==> config.mk <==
export PLATFORM = asap7
export DESIGN_NAME = seq_divider
export DESIGN_NICKNAME = d
export VERILOG_FILES = /design/src/rtl/seq_divider_pkg.sv /design/src/rtl/full_adder.sv /design/src/rtl/ripple_subtractor.sv /design/src/rtl/seq_divider.sv
export SDC_FILE = /design/constraint.sdc
export NUM_CORES = 1
export LEC_CHECK = 0
export BUFFER_PORTS_ARGS = -buffer_cell BUFx2_ASAP7_75t_R
export CORE_MARGIN = 1
export CORE_UTILIZATION = 54
export CORNER = BC
export DETAILED_ROUTE_END_ITERATION = 10
export GPL_TIMING_DRIVEN = 0
export PLACE_DENSITY = 0.73
export SLEW_MARGIN = 25
export SYNTH_ARGS = -nofsm -noshare
export SYNTH_HDL_FRONTEND = slang
export SYNTH_HIERARCHICAL = 1
export SYNTH_MINIMUM_KEEP_SIZE = 0
export SYNTH_SLANG_ARGS = --single-unit
export TNS_END_PERCENT = 5
==> constraint.sdc <==
# times in ps, capacitances in fF
create_clock -name clk -period 1480 [get_ports clk]
set_clock_uncertainty 5 [all_clocks]
set_input_delay 0 -clock clk [delete_from_list [all_inputs] [get_ports clk]]
set_output_delay 0 -clock clk [all_outputs]
set_load 3 [all_outputs]
==> src/rtl/seq_divider_pkg.sv <==
// Shared constants for the sequential divider and the control unit that drives it.
package seq_divider_pkg;

    localparam int DIV_WIDTH = 24;

    typedef enum logic [1:0] {
        ST_IDLE   = 2'd0,
        ST_RUN    = 2'd1,
        ST_FINISH = 2'd2
    } div_state_e;

endpackage

==> src/rtl/full_adder.sv <==
// One-bit full-adder cell, shared with the ALU add path.
module full_adder (
    input  logic a,
    input  logic b,
    input  logic cin,
    output logic s,
    output logic cout
);

    assign s    = a ^ b ^ cin;
    assign cout = (a & b) | (cin & (a ^ b));

endmodule

==> src/rtl/ripple_subtractor.sv <==
// N-bit ripple subtractor a - b built from full-adder cells: b inverted, carry-in 1.
module ripple_subtractor #(
    parameter int N = 25
) (
    input  logic [N-1:0] a,
    input  logic [N-1:0] b,
    output logic [N-1:0] diff,
    output logic         no_borrow
);

    logic [N:0] carry;

    assign carry[0] = 1'b1;

    for (genvar i = 0; i < N; i++) begin : g_bit
        full_adder u_fa (
            .a   (a[i]),
            .b   (~b[i]),
            .cin (carry[i]),
            .s   (diff[i]),
            .cout(carry[i+1])
        );
    end

    // Carry-out of the chain is the inverse of the borrow.
    assign no_borrow = carry[N];

endmodule

==> src/rtl/seq_divider.sv <==
// Multi-cycle unsigned restoring divider: one quotient bit per clock, START/BUSY/DONE handshake.
module seq_divider
    import seq_divider_pkg::*;
#(
    parameter int WIDTH = DIV_WIDTH
) (
    input  logic             clk,
    input  logic             rst,
    input  logic             start,
    input  logic [WIDTH-1:0] dividend,
    input  logic [WIDTH-1:0] divisor,
    output logic [WIDTH-1:0] quotient,
    output logic [WIDTH-1:0] remainder,
    output logic             busy,
    output logic             done,
    output logic             div_zero
);

    localparam int CNT_W = $clog2(WIDTH);

    div_state_e       state_q, state_d;
    logic [CNT_W-1:0] cnt_q, cnt_d;
    logic [WIDTH-1:0] rem_q, rem_d;
    logic [WIDTH-1:0] quo_q, quo_d;
    logic [WIDTH-1:0] dvsr_q, dvsr_d;
    logic             zero_q, zero_d;
    logic [WIDTH-1:0] quotient_q, quotient_d;
    logic [WIDTH-1:0] remainder_q, remainder_d;
    logic             busy_q, busy_d;
    logic             done_q, done_d;
    logic             div_zero_q, div_zero_d;

    logic [WIDTH:0]   trial;
    logic [WIDTH:0]   diff;
    logic             no_borrow;
    logic [WIDTH-1:0] rem_next;
    logic [WIDTH-1:0] quo_next;
    logic             unused_diff_msb;

    assign trial = {rem_q, quo_q[WIDTH-1]};

    ripple_subtractor #(.N(WIDTH + 1)) u_sub (
        .a        (trial),
        .b        ({1'b0, dvsr_q}),
        .diff     (diff),
        .no_borrow(no_borrow)
    );

    // With no borrow the difference is below the divisor, so its top bit is always 0.
    assign unused_diff_msb = diff[WIDTH];
    assign rem_next = no_borrow ? diff[WIDTH-1:0] : trial[WIDTH-1:0];
    assign quo_next = {quo_q[WIDTH-2:0], no_borrow};

    always_comb begin
        state_d     = state_q;
        cnt_d       = cnt_q;
        rem_d       = rem_q;
        quo_d       = quo_q;
        dvsr_d      = dvsr_q;
        zero_d      = zero_q;
        quotient_d  = quotient_q;
        remainder_d = remainder_q;
        busy_d      = busy_q;
        done_d      = 1'b0;
        div_zero_d  = div_zero_q;
        case (state_q)
            ST_IDLE: begin
                if (start) begin
                    dvsr_d     = divisor;
                    quo_d      = dividend;
                    rem_d      = '0;
                    zero_d     = (divisor == '0);
                    cnt_d      = (divisor == '0) ? '0 : CNT_W'(WIDTH - 1);
                    div_zero_d = 1'b0;
                    busy_d     = 1'b1;
                    state_d    = ST_RUN;
                end
            end
            ST_RUN: begin
                // A zero divisor spends one RUN cycle publishing the saturated result.
                if (zero_q) begin
                    quotient_d  = '1;
                    remainder_d = quo_q;
                    div_zero_d  = 1'b1;
                    done_d      = 1'b1;
                    state_d     = ST_FINISH;
                end else begin
                    rem_d = rem_next;
                    quo_d = quo_next;
                    cnt_d = cnt_q - 1'b1;
                    if (cnt_q == '0) begin
                        quotient_d  = quo_next;
                        remainder_d = rem_next;
                        done_d      = 1'b1;
                        state_d     = ST_FINISH;
                    end
                end
            end
            ST_FINISH: begin
                busy_d  = 1'b0;
                state_d = ST_IDLE;
            end
            default: begin
                busy_d  = 1'b0;
                state_d = ST_IDLE;
            end
        endcase
    end

    always_ff @(posedge clk or posedge rst) begin
        if (rst) begin
            state_q     <= ST_IDLE;
            cnt_q       <= '0;
            rem_q       <= '0;
            quo_q       <= '0;
            dvsr_q      <= '0;
            zero_q      <= 1'b0;
            quotient_q  <= '0;
            remainder_q <= '0;
            busy_q      <= 1'b0;
            done_q      <= 1'b0;
            div_zero_q  <= 1'b0;
        end else begin
            state_q     <= state_d;
            cnt_q       <= cnt_d;
            rem_q       <= rem_d;
            quo_q       <= quo_d;
            dvsr_q      <= dvsr_d;
            zero_q      <= zero_d;
            quotient_q  <= quotient_d;
            remainder_q <= remainder_d;
            busy_q      <= busy_d;
            done_q      <= done_d;
            div_zero_q  <= div_zero_d;
        end
    end

    assign quotient  = quotient_q;
    assign remainder = remainder_q;
    assign busy      = busy_q;
    assign done      = done_q;
    assign div_zero  = div_zero_q;

endmodule

=== Yosys cells after proc, flatten, opt, wreduce, memory -nomap -nowiden ===
Cells that the tools add are included.

* Bits in latches: 0
* Input port bits: 51
* Memories kept: 0
* Output and inout bits: 51
* Memory bits (read-only): 0
* Register bits: 131
* RAM bits: 0

* Divide/modulo/power cells: 0
* Equality and inequality tests: 5
* Magnitude comparators: 0
* $mul: 0
* Reductions and logical operators: 11
* Add/sub/neg operators: 1
* Muxes and demuxes: 27
* Bitwise operators: 147
* Shift operators: 0

{| class="wikitable"
|+ Operators by type and width
! cell !! count
|-
| 24-bit 2-to-1 mux || 9
|-
| 24-bit case mux with 2 select lines || 2
|-
| 1-bit AND || 48
|-
| 1-bit XOR || 47
|-
| 1-bit inverter || 27
|-
| 1-bit OR || 25
|-
| 24-bit logical NOT || 1
|-
| 5-bit 2-to-1 mux || 3
|-
| 5-bit case mux with 2 select lines || 1
|-
| 2-bit AND reduction || 4
|-
| 1-bit 2-to-1 mux || 6
|-
| 2-bit 2-to-1 mux || 3
|-
| 2-bit inequality test (second input constant) || 3
|-
| 3-bit AND reduction || 2
|-
| 5-bit logical NOT || 1
|-
| 5-bit by 1-bit subtractor with 5-bit output (second input constant) || 1
|-
| 1-bit case mux with 2 select lines || 2
|-
| 2-bit case mux with 2 select lines || 1
|-
| 2-bit nonzero test || 2
|-
| 3-bit inequality test (second input constant) || 1
|-
| 2-bit by 1-bit == test with 1-bit output (second input constant) || 1
|-
| 2-bit logical NOT || 1
|}

=== Depth between registers and ports, before layout ===
Gate-level depths: netlist of the first run.

* Depth in word-level cells: 54
* Depth in mapped cells: 58
* Mapped depth without buffers: 56

=== Hierarchy ===
The synthesis of the first run kept the hierarchy.

{| class="wikitable"
|+ By module, submodules not included
! module !! cells an instance !! times used !! area each (µm²) !! seq. area each (µm²)
|-
| seq_divider || 694 || 1 || 99.057 || 49.659
|-
| full_adder || 3 || 25 || 0.350 || 0.000
|-
| ripple_subtractor || 26 || 1 || 1.866 || 0.000
|}

=== Worst setup path before layout of the first run ===
OpenSTA, ideal clock, no wires.

* Path type: register -> register
* From: register quo_q[23]
* To: register remainder_q[3] (netlist: remainder[3])
* Path buffers: 2
* Cell stages (with the launch flop): 58
* Arrival time: 886.7 ps
* Path slack: 581.9 ps
* Cell sequence: DFFASRHQNx1 -> INVx1 -> FAx1 -> INVx3 -> FAx1 -> INVx3 -> FAx1 -> INVx3 -> FAx1 -> INVx3 -> FAx1 -> INVx3 -> FAx1 -> INVx3 -> FAx1 -> INVx3 -> FAx1 -> INVx3 -> [... 22 more ...] -> FAx1 -> INVx3 -> FAx1 -> INVx3 -> FAx1 -> INVx3 -> FAx1 -> INVx3 -> FAx1 -> INVx3 -> FAx1 -> INVx3 -> BUFx2 -> BUFx2 -> NAND2x1 -> OA21x2 -> AO21x1 -> AOI21x1

* Cells in the longest elaborated chain, start to end: 53
* Elaborated cells on any way between the ends: 55
* Classes of those cells: mux: 3; bitwise: 52

{| class="wikitable"
|+ Ends and longest elaborated chain
! element !! RTL line !! RTL
|-
| start, declared || seq_divider.sv:24 || <nowiki>logic [WIDTH-1:0] quo_q, quo_d;</nowiki>
|-
| start signal, assigned || seq_divider.sv:127 || <nowiki>quo_q <= quo_d;</nowiki>
|-
| 1-bit AND / 1-bit XOR (equally long branches) || full_adder.sv:11 || <nowiki>assign cout = (a & b) | (cin & (a ^ b));</nowiki>
|-
| 1-bit OR (*) || full_adder.sv:11 ||
|-
| named net u_sub.carry[1] || ripple_subtractor.sv:11 || <nowiki>logic [N:0] carry;</nowiki>
|-
| 1-bit AND (*) || full_adder.sv:11 ||
|-
| 1-bit OR (*) || full_adder.sv:11 ||
|-
| named net u_sub.carry[2] || ripple_subtractor.sv:11 ||
|-
| 1-bit AND (*) || full_adder.sv:11 ||
|-
| 1-bit OR (*) || full_adder.sv:11 ||
|-
| named net u_sub.carry[3] || ripple_subtractor.sv:11 ||
|-
| [... 2 more ...] || - ||
|-
| named net u_sub.carry[4] || ripple_subtractor.sv:11 ||
|-
| [... 2 more ...] || - ||
|-
| named net u_sub.carry[5] || ripple_subtractor.sv:11 ||
|-
| [... 2 more ...] || - ||
|-
| named net u_sub.carry[6] || ripple_subtractor.sv:11 ||
|-
| [... 2 more ...] || - ||
|-
| named net u_sub.carry[7] || ripple_subtractor.sv:11 ||
|-
| [... 2 more ...] || - ||
|-
| named net u_sub.carry[8] || ripple_subtractor.sv:11 ||
|-
| [... 2 more ...] || - ||
|-
| named net u_sub.carry[9] || ripple_subtractor.sv:11 ||
|-
| [... 2 more ...] || - ||
|-
| named net u_sub.carry[10] || ripple_subtractor.sv:11 ||
|-
| [... 2 more ...] || - ||
|-
| named net u_sub.carry[11] || ripple_subtractor.sv:11 ||
|-
| [... 2 more ...] || - ||
|-
| named net u_sub.carry[12] || ripple_subtractor.sv:11 ||
|-
| [... 2 more ...] || - ||
|-
| named net u_sub.carry[13] || ripple_subtractor.sv:11 ||
|-
| [... 2 more ...] || - ||
|-
| named net u_sub.carry[14] || ripple_subtractor.sv:11 ||
|-
| [... 2 more ...] || - ||
|-
| named net u_sub.carry[15] || ripple_subtractor.sv:11 ||
|-
| [... 2 more ...] || - ||
|-
| named net u_sub.carry[16] || ripple_subtractor.sv:11 ||
|-
| [... 2 more ...] || - ||
|-
| named net u_sub.carry[17] || ripple_subtractor.sv:11 ||
|-
| [... 2 more ...] || - ||
|-
| named net u_sub.carry[18] || ripple_subtractor.sv:11 ||
|-
| [... 2 more ...] || - ||
|-
| named net u_sub.carry[19] || ripple_subtractor.sv:11 ||
|-
| [... 2 more ...] || - ||
|-
| named net u_sub.carry[20] || ripple_subtractor.sv:11 ||
|-
| [... 2 more ...] || - ||
|-
| named net u_sub.carry[21] || ripple_subtractor.sv:11 ||
|-
| [... 2 more ...] || - ||
|-
| named net u_sub.carry[22] || ripple_subtractor.sv:11 ||
|-
| [... 2 more ...] || - ||
|-
| named net u_sub.carry[23] || ripple_subtractor.sv:11 ||
|-
| [... 1 more ...] || - ||
|-
| 1-bit OR (*) || full_adder.sv:11 ||
|-
| named net u_sub.carry[24] || ripple_subtractor.sv:11 ||
|-
| 1-bit AND (*) || full_adder.sv:11 ||
|-
| 1-bit OR (*) || full_adder.sv:11 ||
|-
| named net no_borrow || seq_divider.sv:35 || <nowiki>logic no_borrow;</nowiki>
|-
| 24-bit 2-to-1 mux (*) || seq_divider.sv:51 || <nowiki>assign rem_next = no_borrow ? diff[WIDTH-1:0] : trial[WIDTH-1:0];</nowiki>
|-
| 24-bit 2-to-1 mux (*) || seq_divider.sv:91 || <nowiki>if (cnt_q == '0) begin</nowiki>
|-
| 24-bit 2-to-1 mux (*) || seq_divider.sv:81 || <nowiki>if (zero_q) begin</nowiki>
|-
| end signal, assigned || seq_divider.sv:131 || <nowiki>remainder_q <= remainder_d;</nowiki>
|-
| end, declared || seq_divider.sv:28 || <nowiki>logic [WIDTH-1:0] remainder_q, remainder_d;</nowiki>
|}

Mark *: on every way through the listed nets, which the timed path passes. The rest lies on a longest branch. The select of a mux whose other input is x is not followed.
A chain may end at the register's enable or synchronous reset.

=== Worst setup path after layout of the first run ===
* From: register quo_q[23]
* To: register quo_q[0]

* Cells in the longest elaborated chain, start to end: 52
* Elaborated cells on any way between the ends: 53
* Classes of those cells: mux: 2; bitwise: 51

{| class="wikitable"
|+ Ends and longest elaborated chain
! element !! RTL line !! RTL
|-
| 1-bit AND / 1-bit XOR (equally long branches) || full_adder.sv:11 ||
|-
| 1-bit OR (*) || full_adder.sv:11 ||
|-
| named net u_sub.carry[1] || ripple_subtractor.sv:11 ||
|-
| 1-bit AND (*) || full_adder.sv:11 ||
|-
| 1-bit OR (*) || full_adder.sv:11 ||
|-
| named net u_sub.carry[2] || ripple_subtractor.sv:11 ||
|-
| 1-bit AND (*) || full_adder.sv:11 ||
|-
| 1-bit OR (*) || full_adder.sv:11 ||
|-
| named net u_sub.carry[3] || ripple_subtractor.sv:11 ||
|-
| [... 2 more ...] || - ||
|-
| named net u_sub.carry[4] || ripple_subtractor.sv:11 ||
|-
| [... 2 more ...] || - ||
|-
| named net u_sub.carry[5] || ripple_subtractor.sv:11 ||
|-
| [... 2 more ...] || - ||
|-
| named net u_sub.carry[6] || ripple_subtractor.sv:11 ||
|-
| [... 2 more ...] || - ||
|-
| named net u_sub.carry[7] || ripple_subtractor.sv:11 ||
|-
| [... 2 more ...] || - ||
|-
| named net u_sub.carry[8] || ripple_subtractor.sv:11 ||
|-
| [... 2 more ...] || - ||
|-
| named net u_sub.carry[9] || ripple_subtractor.sv:11 ||
|-
| [... 2 more ...] || - ||
|-
| named net u_sub.carry[10] || ripple_subtractor.sv:11 ||
|-
| [... 2 more ...] || - ||
|-
| named net u_sub.carry[11] || ripple_subtractor.sv:11 ||
|-
| [... 2 more ...] || - ||
|-
| named net u_sub.carry[12] || ripple_subtractor.sv:11 ||
|-
| [... 2 more ...] || - ||
|-
| named net u_sub.carry[13] || ripple_subtractor.sv:11 ||
|-
| [... 2 more ...] || - ||
|-
| named net u_sub.carry[14] || ripple_subtractor.sv:11 ||
|-
| [... 2 more ...] || - ||
|-
| named net u_sub.carry[15] || ripple_subtractor.sv:11 ||
|-
| [... 2 more ...] || - ||
|-
| named net u_sub.carry[16] || ripple_subtractor.sv:11 ||
|-
| [... 2 more ...] || - ||
|-
| named net u_sub.carry[17] || ripple_subtractor.sv:11 ||
|-
| [... 2 more ...] || - ||
|-
| named net u_sub.carry[18] || ripple_subtractor.sv:11 ||
|-
| [... 2 more ...] || - ||
|-
| named net u_sub.carry[19] || ripple_subtractor.sv:11 ||
|-
| [... 2 more ...] || - ||
|-
| named net u_sub.carry[20] || ripple_subtractor.sv:11 ||
|-
| [... 2 more ...] || - ||
|-
| named net u_sub.carry[21] || ripple_subtractor.sv:11 ||
|-
| [... 2 more ...] || - ||
|-
| named net u_sub.carry[22] || ripple_subtractor.sv:11 ||
|-
| [... 2 more ...] || - ||
|-
| named net u_sub.carry[23] || ripple_subtractor.sv:11 ||
|-
| 1-bit AND (*) || full_adder.sv:11 ||
|-
| 1-bit OR (*) || full_adder.sv:11 ||
|-
| named net u_sub.carry[24] || ripple_subtractor.sv:11 ||
|-
| 1-bit AND (*) || full_adder.sv:11 ||
|-
| 1-bit OR (*) || full_adder.sv:11 ||
|-
| named net no_borrow || seq_divider.sv:35 ||
|-
| 24-bit 2-to-1 mux (*) || seq_divider.sv:81 ||
|-
| 24-bit case mux with 2 select lines (*) || seq_divider.sv:66 || <nowiki>case (state_q)</nowiki>
|}

Marked as above.

==> metrics.yaml, run 1 <==
cts:
  clock_sinks: 131
  path_clk_slew_ps: 12
  cts_buffers: 17
  insertion_delay_ps: 62
  clockBufferDepth: 2
  h-tree-depth: 4
  cts_tree: "done"
  cts_root_buf: "BUFx4"
  ctsResizeCount: 0
logic_synthesis:
  ys_warn_count: 58
  syn_inst: 794
  avgSynthCellArea_um2: 0.138
  synth_area_um2: 110
detailed_routing:
  wl_m2_um: 858
  wl_per_cell_um: 1.78
  vias: 8645
  firstDrtPassIters: 4
  vias_per_cell: 6.22
  wl_m4_um: 254
  wl_m3_mm: 1.27
  antenna_left: 0
  totalWireLength_mm: 2.47
  drc: 0
  drt_iter0_drc: 153
floorplanning:
  rows: 52
  core_um2: 199
  start_util: 0.550
  num_io_pins: 102
  dieArea_um2: 264
  die_w_um: 16.2
  dieHeight_um: 16.2
setup_path:
  crit_type: "reg -> reg"
  startpoint: "quo_q[23]$_DFFE_PP0P_"
  required_ps: 1532
  endpoint_kind: "register"
  path_buf_inv: 30
  max_stage_delay_ps: 47
  critical-path-top-delay-family: "adder cells"
  setup.worst_path.start_class: "register"
  worstPathArrival_ps: 1014
  reg2reg_slack_ps: 517
  timing.rr.start: "quo_q[23]$_DFFE_PP0P_"
  worst_path_max_delay_cell: "DFFASRHQNx1"
  worstPathMaxFanout: 10
pwr:
  total_leakage_power_nw: 81.9
  powerDensity_nw_per_um2: 6340
  p_clk_frac: 0.168
  sw_frac_of_total: 0.395
  switchingPower_uw: 373
  ir_worst_vdd_mv: 1.70
  power.total_uw: 944
  comb_power_share: 0.571
  pwr-share-seq: 0.261
  power.internal_uw: 571
final_layout:
  final_common_cell: "BUFx2"
  final_area_um2: 149
  final_cells: 1389
  final_cell_mix: "BUFx2 (358), TIEHIx1 (132), DFFASRHQNx1 (131)"
  nets: 1348
  final_core_util: 0.747
  drive_above_1_share: 0.480
  antenna_cells: 0
  area_delta_synth_final_pct: 35.9
place:
  placed_cells: 1132
  hpwlAfterDp_mm: 1.67
  dpl_cell_area_um2: 127
  portBuffers: 101
  preCtsSetupSlack_ps: 540
  routabilityCongestion: 0.568
timing:
  finalHoldViolCount: 0
  postLayoutSetupSlackWorst_ps: 517
  slew_headroom: 0.749
  layout_min_cycle_time_ps: 963
  finalSetupViolCount: 0
  finalSetupTns_ps: 0
  whs_ps: 4.95
  tightestPinTransition_ps: 80.3
  post-route-period-util: 0.650
  grt_setup_unrepaired: "false"
  fmax_ghz: 1.04
  slew_violations: 0
global_routing:
  grt-ovfl-total: 0
  track_usage: 0.119
  grt_max_degree: 47
  first_global_vias: 8534
  grt_pass1_wl_mm: 4.05
run_status:
  status: "finished, final reports clean"
run:
  drv_cap: 0
min_path:
  hp-class: "in -> reg"
  hold_path.startpoint: "start"
## power groups by stage
| stage | clock network [mW] | logic, mW | registers, mW |
|---|---|---|---|
| after floorplan | 0 | 0.407 | 0.244 |
| after global placement | 0 | 0.466 | 0.251 |
| after detailed placement | 0 | 0.469 | 0.249 |
| after CTS | 0.159 | 0.534 | 0.247 |
| after global routing | 0.163 | 0.561 | 0.249 |
| final | 0.159 | 0.539 | 0.247 |
## worst reg2reg max path: cells and delay by family, from the launching register on
kind                       cells  stage delay, ps
buffers and inverters         30             290
DFF                            1              47
AOI/OAI and AO/OA              2              31
and+or+nand+nor                1              22
adders and majority gates     25             563
## cell type report
type                    instances  area, um2
fillers                      1011       50.5
flip-flops and latches        131       49.7
multi-input cells             403       43.9
repair buffers                329       24.7
inverters                     208       11.4
tie cells                     133       5.82
clock buffers                  28       5.48
plain buffers                  49       4.53
well taps                     104       3.03
clock inverters                 4      0.335
## layer usage
| metal | GRT usage | vias to the layer above | part of all wire |
|---|---|---|---|
| M5 | 0.0341 | 0 | 0.036 |
| M7 | 0 | - | 0 |
| M3 | 0.251 | 592 | 0.51 |
| M2 | 0.266 | 4725 | 0.35 |
| M6 | 0 | 0 | 0 |
| M4 | 0.0302 | 78 | 0.10 |
| M1 | - | 3250 | - |
## timing repair
item                                   CTS  global route
hold buffers                           225             0
endpoints found under the hold margin  184             0
setup buffers                            0             0
## worst paths after layout
kind | end | depth (start not counted)
max reg2reg | quo_q[0]$_DFFE_PP0P_ | 58
min in group asynchronous | quotient[17]$_DFFE_PP0P_ | 8
min | state_q[0]$_DFFE_PP0P_ | 6
max | quo_q[0]$_DFFE_PP0P_ | 58
max in group asynchronous | busy$_DFFE_PP0P_ | 10
min reg2reg | quotient[14]$_DFFE_PP0P_ | 1
## registers in the layout (all words and copies together) (netlist names)
name       count
cnt_q          5
quotient      24
busy           1
quo_q         24
dvsr_q        24
zero_q         1
rem_q         24
state_q        2
div_zero       1
remainder     24
done           1
No activity file was read; power rests on OpenSTA's default activity.
==> run 2, diff against run 1 <==
Clock period 1480 ps to 919 ps, I/O delays scaled along.
==> run 2 against run 1 <==
The flow now finishes with violations (negative setup slack). Critical path type unchanged. Fmax grew 3.2%. First-iteration DRC count fell by 15%. Cell area grew 0.57%. Sequential power increased by 61%. Cell count grew 0.36%. Combinational power increased by 62%. Sequential cell count is the same. Die area unchanged. Routed wire length up 1.3%.
==> metrics.yaml, run 2 (synthesized netlist as in run 1, its figures left out) <==
run_status:
  status: "complete, but fails checks"
  violations: "negative setup slack"
setup_path:
  reg2reg_depth: 58  # unchanged
  endpoint_kind: "register"
  crit_type: "reg -> reg"
  worst_path_max_delay_cell: "DFFASRHQNx1"
  worstPathArrival_ps: 982  # -33 ps
  setup.worst_path.start_class: "register"
  required_ps: 968  # -564 ps
  worstPathMaxFanout: 7  # -3
  crit_top_cell: "INVx3"
  max_stage_delay_ps: 43  # -4 ps
pwr:
  power.internal_uw: 922  # +61%
  ir_worst_vdd_mv: 2.73  # +61%
  p_clk_frac: 0.168  # about the same
  switchingPower_uw: 601  # +61%
  comb_power_share: 0.572  # about the same
  pwr-share-seq: 0.261  # about the same
  sw_frac_of_total: 0.395  # about the same
  total_leakage_power_nw: 83.1  # +1.4%
  powerDensity_nw_per_um2: 10200  # +60%
detailed_routing:
  vias_per_cell: 6.25  # +0.43%
  totalWireLength_mm: 2.50  # +1.3%
  wl_m2_um: 842  # -1.9%
  drt_iter0_drc: 130  # -15%
  wl_m3_mm: 1.29  # +1.9%
  wl_m4_um: 279  # +9.8%
  vias: 8713  # +0.79%
  drc: 0  # unchanged
  firstDrtPassIters: 4  # unchanged
  antenna_left: 0  # unchanged
  wl_per_cell_um: 1.79  # +0.93%
timing:
  finalSetupTns_ps: -281  # -281 ps
  postLayoutSetupSlackWorst_ps: -13.9  # -531 ps
  finalHoldViolCount: 0  # unchanged
  post-route-period-util: 1.02  # +0.365
  layout_min_cycle_time_ps: 933  # -29.6 ps
  finalSetupViolCount: 29  # +29
  slew_violations: 0  # unchanged
  grt_setup_unrepaired: "true"
  fmax_ghz: 1.07  # +3.2%
  tightestPinTransition_ps: 77.1  # -3.21 ps
  whs_ps: 5.28  # +0.330 ps
  slew_headroom: 0.759  # +0.0100
global_routing:
  track_usage: 0.120  # +0.00118
  grt-ovfl-total: 0  # unchanged
  grt_max_degree: 47  # unchanged
  grt_pass1_wl_mm: 4.09  # +0.89%
  first_global_vias: 8527  # -0.082%
cts:
  cts_tree: "done"
  clock_sinks: 131  # unchanged
  cts_buffers: 17  # unchanged
  insertion_delay_ps: 62  # about the same
  clockBufferDepth: 2  # unchanged
  h-tree-depth: 4  # unchanged
  path_clk_slew_ps: 11  # about the same
  cts_root_buf: "BUFx4"
final_layout:
  final_common_cell: "BUFx2"
  drive_above_1_share: 0.484  # +0.00357
  area_delta_synth_final_pct: 36.6
  nets: 1353  # +0.37%
  final_cell_mix: "BUFx2 (354), TIEHIx1 (132), DFFASRHQNx1 (131)"
  antenna_cells: 0  # unchanged
floorplanning:
  die_w_um: 16.2  # unchanged
  core_um2: 199  # unchanged
  num_io_pins: 102  # unchanged
  dieArea_um2: 264  # unchanged
  start_util: 0.550  # unchanged
  rows: 52  # unchanged
  dieHeight_um: 16.2  # unchanged
place:
  routabilityCongestion: 0.568  # unchanged
  hpwlAfterDp_mm: 1.67  # unchanged
  preCtsSetupSlack_ps: -21.3  # -561 ps
  portBuffers: 101  # unchanged
min_path:
  hp-class: "in -> reg"
  worstHoldPathCells: 6  # unchanged
run:
  drv_cap: 0  # unchanged
[run 2: cell types whose count changed in the layout (fill, tap and decap cells not counted)]
cell    before  now
BUFx6f       3    8
BUFx3        7   10
INVx1      130  128
BUFx4f       6    7
BUFx2      358  354
INVx2        2    4
[run 2: routing by layer]
layer  share of wire  up-vias  track usage
M7                 0        -            0
M6                 0        0            0
M5             0.036        0       0.0346
M4              0.11       84       0.0288
M3              0.52      635        0.255
M2              0.34     4733        0.269
M1                 -     3261            -
[run 2: path summary, 6_finish.rpt]
| kind | from | to | slack [ps] |
|---|---|---|---|
| max | dvsr_q[0]$_DFFE_PP0P_ | remainder[20]$_DFFE_PP0P_ | -14 |
| min | start | state_q[0]$_DFFE_PP0P_ | 5 |
| max reg2reg | dvsr_q[0]$_DFFE_PP0P_ | remainder[20]$_DFFE_PP0P_ | -14 |
| min reg2reg | quotient[21]$_DFFE_PP0P_ | quotient[21]$_DFFE_PP0P_ | 34 |
| max in group asynchronous | rst | dvsr_q[8]$_DFFE_PP0P_ | 808 |
| min in group asynchronous | rst | quotient[17]$_DFFE_PP0P_ | 10 |
[run 2: final cells by class]
cell class                 count  area, um2
buffer                        49       4.94
clock buffer                  28       5.48
clock inverter                 4      0.335
fill                        1007       49.7
inverter                     208       11.4
multi-input combinational    403       43.9
sequential                   131       49.7
tap                          104       3.03
tie                          133       5.82
timing repair buffer         334       25.1
[run 2: critical path: cells and delay by family, from the launching register on]
| kind | cells | cell delay [ps] |
|---|---|---|
| adder cells (fa/ha/maj) | 25 | 557 |
| buffers and inverters | 29 | 257 |
| flip-flops | 1 | 43 |
| AO/OA/AOI/OAI | 3 | 42 |
| AND/OR/NAND/NOR | 1 | 12 |
[run 2: power by group through the flow]
stage / clock network [mW] / registers [mW] / logic, mW
floorplan: 0 / 0.393 / 0.655
global placement: 0 / 0.404 / 0.750
detailed placement: 0 / 0.401 / 0.756
CTS: 0.257 / 0.397 / 0.860
global route: 0.263 / 0.402 / 0.906
finish: 0.255 / 0.397 / 0.871
[run 2: what timing repair did]
item                                    CTS  global route
hold buffers                            225             0
setup buffers                             1             2
pin swaps                                 1             1
endpoints found under the hold margin   184             0
resized for setup                        17             2
endpoints found under the setup margin   49            50
cloned                                    2             0
[run 2: stage by stage]
step,cell area (um2),util,instances,power (mW)
3_5_place_dp,127,0.635,1132,1.16
6_report,150,0.751,1394,1.52
5_1_grt,150,0.751,1394,1.57
2_1_floorplan,115,-,924,1.05
4_1_cts,150,0.750,1392,1.51
3_3_place_gp,126,0.630,1129,1.15
==> run 3, diff against run 2 <==
Settings changed: RECOVER_POWER set to 50.
==> run 3 against run 2 <==
The flow still finishes with violations (negative setup slack). Critical path depth unchanged. Sequential cell count unchanged. Count of clock-buffer cells in the layout unchanged. Sequential power about the same. Sequential share of layout area up 0.17 points. Hold slack worse by 0.14 ps. Setup slack better by 2.4 ps. Critical endpoint unchanged. Routed wire length up 0.16%. Combinational power about the same. Critical path type unchanged. Cell area down 0.50%.
==> metrics.yaml, run 3 (synthesized netlist as in run 1, its figures left out) <==
detailed_routing:
  wl_m4_um: 275  # -1.4%
  vias_per_cell: 6.26  # +0.20%
  antenna_left: 0  # unchanged
  vias: 8730  # +0.20%
  wl_per_cell_um: 1.80  # +0.16%
  wl_m2_um: 848  # +0.71%
  wl_m3_mm: 1.29  # about the same
  totalWireLength_mm: 2.51  # +0.16%
  firstDrtPassIters: 4  # unchanged
  drc: 0  # unchanged
  drt_iter0_drc: 128  # -1.5%
timing:
  finalSetupViolCount: 25  # -14%
  whs_ps: 5.14  # -0.141 ps
  post-route-period-util: 1.01  # -0.00264
  slew_violations: 0  # unchanged
  slew_headroom: 0.469  # -0.290
  postLayoutSetupSlackWorst_ps: -11.5  # +2.42 ps
  tightestPinTransition_ps: 170  # +92.7 ps
  fmax_ghz: 1.07  # +0.26%
  finalSetupTns_ps: -229  # +51.7 ps
  layout_min_cycle_time_ps: 930  # -2.42 ps
  finalHoldViolCount: 0  # unchanged
  grt_setup_unrepaired: "true"
global_routing:
  grt_max_degree: 47  # unchanged
  gr-usage-m3: 0.255  # unchanged
  track_usage: 0.120  # unchanged
  grt_use_m4: 0.0288  # unchanged
  grt.m2_usage: 0.269  # unchanged
  grt-ovfl-total: 0  # unchanged
  grt_pass1_wl_mm: 4.09  # unchanged
  first_global_vias: 8527  # unchanged
  busiest_layer: "M2"
final_layout:
  area_delta_synth_final_pct: 35.9
  final_cells: 1394  # unchanged
  drive_above_1_share: 0.484  # unchanged
  antenna_cells: 0  # unchanged
  final_area_um2: 149  # -0.50%
  final_core_util: 0.747  # -0.00373
  final_common_cell: "BUFx2"
  final_cell_mix: "BUFx2 (357), TIEHIx1 (132), DFFASRHQNx1 (131)"
  nets: 1353  # unchanged
floorplanning:
  die_w_um: 16.2  # unchanged
  rows: 52  # unchanged
  dieHeight_um: 16.2  # unchanged
  dieArea_um2: 264  # unchanged
  start_util: 0.550  # unchanged
  num_io_pins: 102  # unchanged
  core_um2: 199  # unchanged
pwr:
  power.total_mw: 1.52  # about the same
  ir_worst_vdd_mv: 2.73  # -0.14%
  powerDensity_nw_per_um2: 10200  # +0.42%
  total_leakage_power_nw: 82.2  # -1.0%
cts:
  insertion_delay_ps: 62  # about the same
  clockBufferDepth: 2  # unchanged
  cts_root_buf: "BUFx4"
  clock_sinks: 131  # unchanged
  cts_tree: "done"
  path_clk_slew_ps: 12  # about the same
  h-tree-depth: 4  # unchanged
  cts_buffers: 17  # unchanged
run:
  drv_cap: 0  # unchanged
min_path:
  hp-class: "in -> async"
place:
  dpl_cell_area_um2: 127  # unchanged
  preCtsSetupSlack_ps: -21.3  # unchanged
  placed_cells: 1132  # unchanged
  portBuffers: 101  # unchanged
  routabilityCongestion: 0.568  # unchanged
  hpwlAfterDp_mm: 1.67  # unchanged
setup_path:
  endpoint_kind: "register"
  worstPathMaxFanout: 7  # unchanged
  startpoint: "dvsr_q[0]$_DFFE_PP0P_"
  critical-path-top-delay-family: "adder cells"
  reg2reg_depth: 58  # unchanged
  worstPathArrival_ps: 980  # -2 ps
  crit_top_cell: "INVx3"
  timing.rr.start: "dvsr_q[0]$_DFFE_PP0P_"
  required_ps: 968  # about the same
  crit_type: "reg -> reg"
  reg2reg_slack_ps: -11  # +2 ps
  path_buf_inv: 29  # unchanged
  setup.worst_path.start_class: "register"
  max_stage_delay_ps: 43  # about the same
  timing.rr.end: "remainder[20]$_DFFE_PP0P_"
  worst_path_max_delay_cell: "DFFASRHQNx1"
run_status:
  status: "complete, but fails checks"
  violations: "negative setup slack"
run 3: cell count changes in the layout (fill, tap and decap cells not counted):
cell	before	now
BUFx16f	3	0
BUFx2	354	357
run 3: worst max path at each step:
stage / end / slack, ps / cells past startpoint
finish: remainder[20]$_DFFE_PP0P_ / -11 / 58
detailed placement: remainder[6]$_DFFE_PP0P_ / -21 / 57
floorplan: remainder[3]$_DFFE_PP0P_ / 21 / 57
global route: remainder[19]$_DFFE_PP0P_ / -48 / 58
CTS: remainder[0]$_DFFE_PP0P_ / -11 / 57
global placement: remainder[8]$_DFFE_PP0P_ / -16 / 57
run 3: report_power, final:
part	switching, mW	total [mW]	leakage [nW]	internal, mW
combinational	0.451	0.869	61.2	0.418
sequential	0.0610	0.398	15.6	0.337
clock	0.0886	0.255	5.40	0.167
run 3: timing repair:
action | 4_1_cts | 5_1_grt
gates cloned | 2 | 0
gates resized for setup | 17 | 2
setup endpoints to repair | 49 | 50
setup buffers | 1 | 2
pin swaps | 1 | 1
endpoints found under the hold margin | 184 | 0
hold buffers | 225 | 0
run 3: routing by layer:
layer	share of wire	vias up
M2	0.34	4777
M3	0.52	611
M1	-	3261
M5	0.036	0
M6	0	0
M7	0	-
M4	0.11	81
run 3: layout make-up:
class                           instances  area, um2
Fill cell                            1013       50.4
Sequential cell                       131       49.7
Multi-Input combinational cell        403       43.9
Timing Repair Buffer                  334       24.4
Inverter                              208       11.4
Tie cell                              133       5.82
Clock buffer                           28       5.48
Buffer                                 49       4.94
Tap cell                              104       3.03
Clock inverter                          4      0.335
run 3: tightest hold or removal path: stages:
cell and delay (ps):
BUFx2 10, BUFx2 12, BUFx2 12, BUFx2 12, BUFx2 12, BUFx2 14
INVx3 4, BUFx2 18
